$ cat src/rtl/count_pwm_pkg.sv
// Shared types and default sizing for the count_pwm block and its count tracker.
package count_pwm_pkg;

    localparam int unsigned DEF_WIDTH = 4;
    localparam int unsigned DEF_CYC_W = 8;

    typedef enum logic {
        S_SYNC = 1'b0,
        S_RUN  = 1'b1
    } state_t;

endpackage

$ cat src/rtl/count_track.sv
// Follows the upstream mod-2**WIDTH count: remembers the previous value and
// classifies each new sample as hold, advance (possibly a wrap) or skip.
module count_track
    import count_pwm_pkg::*;
#(
    parameter int unsigned WIDTH = DEF_WIDTH
) (
    input  logic             clk,
    input  logic             rst,
    input  logic             run,
    input  logic [WIDTH-1:0] cnt_in,
    output logic             wrap_now,
    output logic             skip
);

    localparam logic [WIDTH-1:0] CNT_MAX  = '1;
    localparam logic [WIDTH-1:0] CNT_ZERO = '0;

    logic [WIDTH-1:0] prev_cnt;
    logic [WIDTH-1:0] prev_inc;
    logic             load;
    logic             hold;
    logic             advance;

    // While tracking, follow every sample; while resyncing, only latch the zero.
    assign load     = run || (cnt_in == CNT_ZERO);
    assign prev_inc = prev_cnt + WIDTH'(1);
    assign hold     = (cnt_in == prev_cnt);
    assign advance  = (cnt_in == prev_inc);

    always_ff @(posedge clk or negedge rst) begin
        if (!rst) begin
            prev_cnt <= '0;
        end else if (load) begin
            prev_cnt <= cnt_in;
        end
    end

    assign wrap_now = run && (prev_cnt == CNT_MAX) && (cnt_in == CNT_ZERO);
    assign skip     = run && !hold && !advance;

endmodule

$ cat src/rtl/count_pwm.sv
// PWM generator driven by an external free-running count; duty is loaded via
// valid/ready and swapped in only at wrap. Define COUNT_PWM_INVERT_EN for an
// active-low, idle-high pwm_out.
module count_pwm
    import count_pwm_pkg::*;
#(
    parameter int unsigned WIDTH = DEF_WIDTH,
    parameter int unsigned CYC_W = DEF_CYC_W
) (
    input  logic             clk,
    input  logic             rst,
    input  logic [WIDTH-1:0] cnt_in,
    input  logic [WIDTH:0]   duty_in,
    input  logic             duty_valid,
    output logic             duty_ready,
    output logic             pwm_out,
    output logic             wrap_pulse,
    output logic             err_skip,
    output logic [CYC_W-1:0] cycles
);

    localparam int unsigned DW = WIDTH + 1;
    localparam logic [DW-1:0] DUTY_MAX = {1'b1, {WIDTH{1'b0}}};
    localparam logic [WIDTH-1:0] CNT_ZERO = '0;

`ifdef COUNT_PWM_INVERT_EN
    localparam logic POL = 1'b1;
`else
    localparam logic POL = 1'b0;
`endif

    state_t           state;
    state_t           state_nxt;
    logic             pwm_nxt;
    logic             wrap_pulse_nxt;
    logic             err_skip_nxt;
    logic [CYC_W-1:0] cycles_nxt;
    logic [DW-1:0]    active_duty;
    logic [DW-1:0]    active_duty_nxt;
    logic [DW-1:0]    shadow;
    logic [DW-1:0]    shadow_nxt;
    logic             pending;
    logic             pending_nxt;

    logic             wrap_now;
    logic             skip;
    logic             accept;
    logic [DW-1:0]    eff_duty;
    logic             cmp;

    // Requests above a full period mean "always on".
    function automatic logic [DW-1:0] sat_duty(input logic [DW-1:0] d);
        return (d > DUTY_MAX) ? DUTY_MAX : d;
    endfunction

    count_track #(
        .WIDTH (WIDTH)
    ) u_track (
        .clk      (clk),
        .rst      (rst),
        .run      (state == S_RUN),
        .cnt_in   (cnt_in),
        .wrap_now (wrap_now),
        .skip     (skip)
    );

    assign duty_ready = !pending;
    assign accept     = duty_valid && !pending;

    // A pending duty takes effect on the very count that starts the new period.
    assign eff_duty = (wrap_now && pending) ? shadow : active_duty;
    assign cmp      = ({1'b0, cnt_in} < eff_duty);

    always_ff @(posedge clk or negedge rst) begin
        if (!rst) begin
            state       <= S_SYNC;
            pwm_out     <= POL;
            wrap_pulse  <= 1'b0;
            err_skip    <= 1'b0;
            cycles      <= '0;
            active_duty <= '0;
            shadow      <= '0;
            pending     <= 1'b0;
        end else begin
            state       <= state_nxt;
            pwm_out     <= pwm_nxt;
            wrap_pulse  <= wrap_pulse_nxt;
            err_skip    <= err_skip_nxt;
            cycles      <= cycles_nxt;
            active_duty <= active_duty_nxt;
            shadow      <= shadow_nxt;
            pending     <= pending_nxt;
        end
    end

    always_comb begin
        state_nxt       = state;
        pwm_nxt         = pwm_out;
        wrap_pulse_nxt  = 1'b0;
        err_skip_nxt    = 1'b0;
        cycles_nxt      = cycles;
        active_duty_nxt = active_duty;
        shadow_nxt      = shadow;
        pending_nxt     = pending;

        case (state)
            S_SYNC: begin
                pwm_nxt = POL;
                if (cnt_in == CNT_ZERO) begin
                    state_nxt = S_RUN;
                end
            end
            S_RUN: begin
                if (skip) begin
                    err_skip_nxt = 1'b1;
                    pwm_nxt      = POL;
                    state_nxt    = S_SYNC;
                end else begin
                    pwm_nxt        = cmp ^ POL;
                    wrap_pulse_nxt = wrap_now;
                    if (wrap_now) begin
                        cycles_nxt = cycles + CYC_W'(1);
                        if (pending) begin
                            active_duty_nxt = shadow;
                            pending_nxt     = 1'b0;
                        end
                    end
                end
            end
            default: begin
                pwm_nxt   = POL;
                state_nxt = S_SYNC;
            end
        endcase

        // Accept never coincides with a swap: it needs pending low.
        if (accept) begin
            shadow_nxt  = sat_duty(duty_in);
            pending_nxt = 1'b1;
        end
    end

endmodule

$ cat config.mk
export PLATFORM = ihp-sg13g2
export DESIGN_NAME = count_pwm
export DESIGN_NICKNAME = d
export VERILOG_FILES = /design/src/rtl/count_pwm_pkg.sv /design/src/rtl/count_track.sv /design/src/rtl/count_pwm.sv
export SDC_FILE = /design/constraint.sdc
export NUM_CORES = 1
export LEC_CHECK = 0
export BUFFER_PORTS_ARGS = -buffer_cell sg13g2_buf_4
export CAP_MARGIN = 20
export CORE_MARGIN = 25
export CORE_UTILIZATION = 37
export DETAILED_ROUTE_END_ITERATION = 10
export GPL_TIMING_DRIVEN = 0
export SYNTH_ARGS = -nofsm -noshare
export SYNTH_HDL_FRONTEND = slang
export SYNTH_SLANG_ARGS = --single-unit
$ cat constraint.sdc
create_clock -name clk -period 1.3 [get_ports clk]
set_input_delay 0.195 -clock clk [delete_from_list [all_inputs] [get_ports clk]]
set_output_delay 0.195 -clock clk [all_outputs]
set_load 0.1 [all_outputs]
==> impl_metrics.json <==
{
  "outcome": "complete, no violations",
  "ios": 24,
  "ys.warnings.count": 1,
  "setup_viol": 0,
  "finalNetCount": 173,
  "place_hpwl_mm": 3.417,
  "clk_pin_slew_ns": 0.05,
  "synth.distinct_cells": 26,
  "fanout_violations": 0,
  "die_h_um": 131.0,
  "grt_remaining_overflow": 0,
  "syn_area_per_cell_um2": 19.59,
  "post-place-cells": 152,
  "synth.mux.area_fraction_pct": 8.215,
  "core_area_um2": 6363,
  "io_buffers": 20,
  "htreeDepth": 2,
  "worst_pin_slew_ns": 0.2876,
  "dieArea_um2": 17170,
  "synth_area_leader_cell": "dfrbpq_1",
  "power.total_mw": 1.713,
  "peakVddDrop_uv": 14400,
  "synth-xor-area-share_pct": 7.170,
  "synth_flop_cell": "dfrbpq_1",
  "diodes": 0,
  "cpPeakStageDelay_ns": 0.21,
  "synth-seq-cells": 27,
  "gp_congestion": 0.4680,
  "holdCritStartpoint": "cnt_in[2]",
  "layout_min_cycle_time_ns": 1.275,
  "wl_metal3_mm": 1.827,
  "r2r_setup_slack_ns": 0.06,
  "p_seq_share_pct": 70.8,
  "grt_pass1_vias": 1063,
  "synth-compound-area-share_pct": 5.153,
  "critPathKind": "input port to flop",
  "intPower_mw": 1.426,
  "fin_area_um2": 2956,
  "wl_metal2_mm": 2.417,
  "wl_per_cell_um": 26.60,
  "n_tap_cell": 0,
  "timing.rr.end": "pwm_out",
  "startpoint": "cnt_in[2]",
  "grt_pass1_wl_mm": 6.854,
  "synth.cell_area_um2": 2429,
  "drive_above_1_share_pct": 25.93,
  "syn_to_final_growth_pct": 21.66,
  "initialDrtViolationCount": 91,
  "synth_nets": 136,
  "swShare_pct": 16.71,
  "antenna_found_initial": 0,
  "synth.area.top_cells": "dfrbpq_1, mux2_1, xnor2_1, nand2_1, nand2b_1",
  "crit_path_cell_trace": "buf_8 -> buf_4 -> or4_1 -> buf_4 -> or4_1 -> buf_8 -> mux2_1 -> nor3_1 -> a221oi_1",
  "synthSimpleGateAreaFrac_pct": 19.87,
  "grt_use_total_pct": 3.523,
  "reg2reg_depth": 6,
  "finalCritPeriodShare_pct": 98.10,
  "vias": 997,
  "drtPass1Iterations": 4,
  "instances_no_fill": 162,
  "seq_area_frac_synth_pct": 54.44,
  "crit_fanout": 8,
  "cts_hold_buffers": 0,
  "r2r-start": "u_track.prev_cnt[1]",
  "antenna_left": 0,
  "max_slew_margin_pct": 88.53,
  "synth_comb_area_leader": "simple AND/OR/NAND/NOR gates",
  "cts_tree": "done",
  "rsz0062_at_grt": "true",
  "cts-root-buf": "buf_4",
  "fmax_mhz": 784.2,
  "initial_core_util_pct": 38.18,
  "power_density_nw_per_um2": 579.6,
  "crit_arrival_ns": 1.33,
  "slowest_stage": "or4_1",
  "clkLatencyLatePin_ns": 0.19,
  "hold_class": "input port to flop",
  "power_frac_comb_pct": 9.8,
  "maxCapViolations": 0,
  "ys_top_cells_by_count": "dfrbpq_1, nand2_1, mux2_1, xnor2_1",
  "grt_max_degree": 9,
  "final.setup_skew_ns": 0.007914,
  "crit_end": "pwm_out",
  "switchingPower_mw": 0.2863,
  "via_per_inst": 6.154,
  "leakage_nw": 227.9,
  "syn_inst": 124,
  "placed_area_um2": 2781,
  "wl_mm": 4.310,
  "cts-buffers-inserted": 5,
  "cp.required_ns": 1.36,
  "drc": 0,
  "cts.sinks": 27,
  "hold_viol_final": 0,
  "clk_path_buf_depth": 2,
  "synth.most_common_cell": "dfrbpq_1",
  "pwr-share-clk_pct": 19.3,
  "fp-row-count": 21,
  "start_kind": "input port",
  "synth.top_cell.area_share_pct": 54.44,
  "maxSlewViolCount": 0,
  "end_kind": "flop",
  "wl_metal4_um": 65,
  "setup-tns-final_ns": 0,
  "die_x_um": 131.0
}
## cell families after synthesis
family	after synthesis
xor gates and xnor gates	12
and+or+nand+nor	51
AOI/OAI and AO/OA	12
muxes	11
buffers and inverters	11
DFF	27
## cell usage in the layout, fill, tap and decap left out, types with 2 or more instances in the layout
master | synthesis | layout
buf_4 | 3 | 30
dfrbpq_1 | 27 | 22
mux2_1 | 11 | 11
nand2_1 | 12 | 11
xnor2_1 | 9 | 9
buf_1 | 1 | 9
nand2b_1 | 8 | 8
nor2b_1 | 8 | 8
o21ai_1 | 7 | 7
inv_1 | 5 | 6
nand3_1 | 5 | 5
nor3_1 | 5 | 5
dfrbpq_2 | 0 | 5
buf_8 | 2 | 4
a221oi_1 | 3 | 3
xor2_1 | 3 | 3
or4_1 | 2 | 2
nor4_1 | 3 | 2
a21oi_1 | 2 | 2
nor4_2 | 1 | 2
## state kept, by name, summed over array words and instances, names as in the netlist
signal and cells:
cycles 8, active_duty 5, shadow 5, u_track.prev_cnt 4, err_skip 1, pending 1, pwm_out 1, state 1
wrap_pulse 1
## metrics by stage
stage | hold slack, ns | setup slack, ns | utilization, %
after floorplan | 0.2899 | 0.02434 | -
after global placement | 0.2730 | -0.08897 | 42.80
after detailed placement | 0.2786 | -0.2296 | 43.71
after CTS | 0.1531 | 0.004786 | 45.45
after global routing | 0.1465 | -0.01086 | 46.45
final | 0.1625 | 0.02474 | 46.45
## critical path, delay by kind of cell
| family | cells | cell delay [ns] |
|---|---|---|
| AND/OR/NAND/NOR | 3 | 0.55 |
| AO/OA/AOI/OAI | 1 | 0.10 |
| buffers and inverters | 4 | 0.35 |
| multiplexers | 1 | 0.14 |
## worst min-delay path by stage
stage / cells after the start / slack, ns / to
floorplan: 0 / 0.29 / active_duty[0]
global placement: 1 / 0.27 / cycles[7]
detailed placement: 1 / 0.28 / cycles[1]
CTS: 3 / 0.15 / u_track.prev_cnt[2]
global route: 3 / 0.15 / u_track.prev_cnt[2]
finish: 3 / 0.16 / u_track.prev_cnt[2]
## cell type report
class / instances / area (µm²)
flip-flops and latches: 27 / 1332
clock buffers: 7 / 87.09
inverters: 5 / 27.22
plain buffers: 5 / 99.79
clock inverters: 1 / 5.443
repair buffers: 31 / 408.2
multi-input cells: 86 / 996.1
fillers: 391 / 3407
## what timing repair did
item / CTS / global route
gates resized for setup: 6 / 9
setup buffers: 1 / 2
endpoints found under the setup margin: 2 / 3
pin swaps: 1 / 4
## power by group through the flow
stage	Sequential (mW)	Combinational [mW]	Clock [mW]
2_1_floorplan	1.22	0.0975	0
3_3_place_gp	1.22	0.147	0
3_5_place_dp	1.22	0.160	0
4_1_cts	1.21	0.162	0.347
5_1_grt	1.22	0.183	0.374
6_report	1.21	0.168	0.331
## routing by layer
metal / up-vias / part of all wire, % / global-route usage [%]
Metal3: 14 / 42 / 5.249
Metal4: 0 / 1.5 / 0
Metal1: 526 / - / -
Metal2: 457 / 56 / 9.314
Metal5: - / 0 / 0
Power figures use the tool's default switching activity.
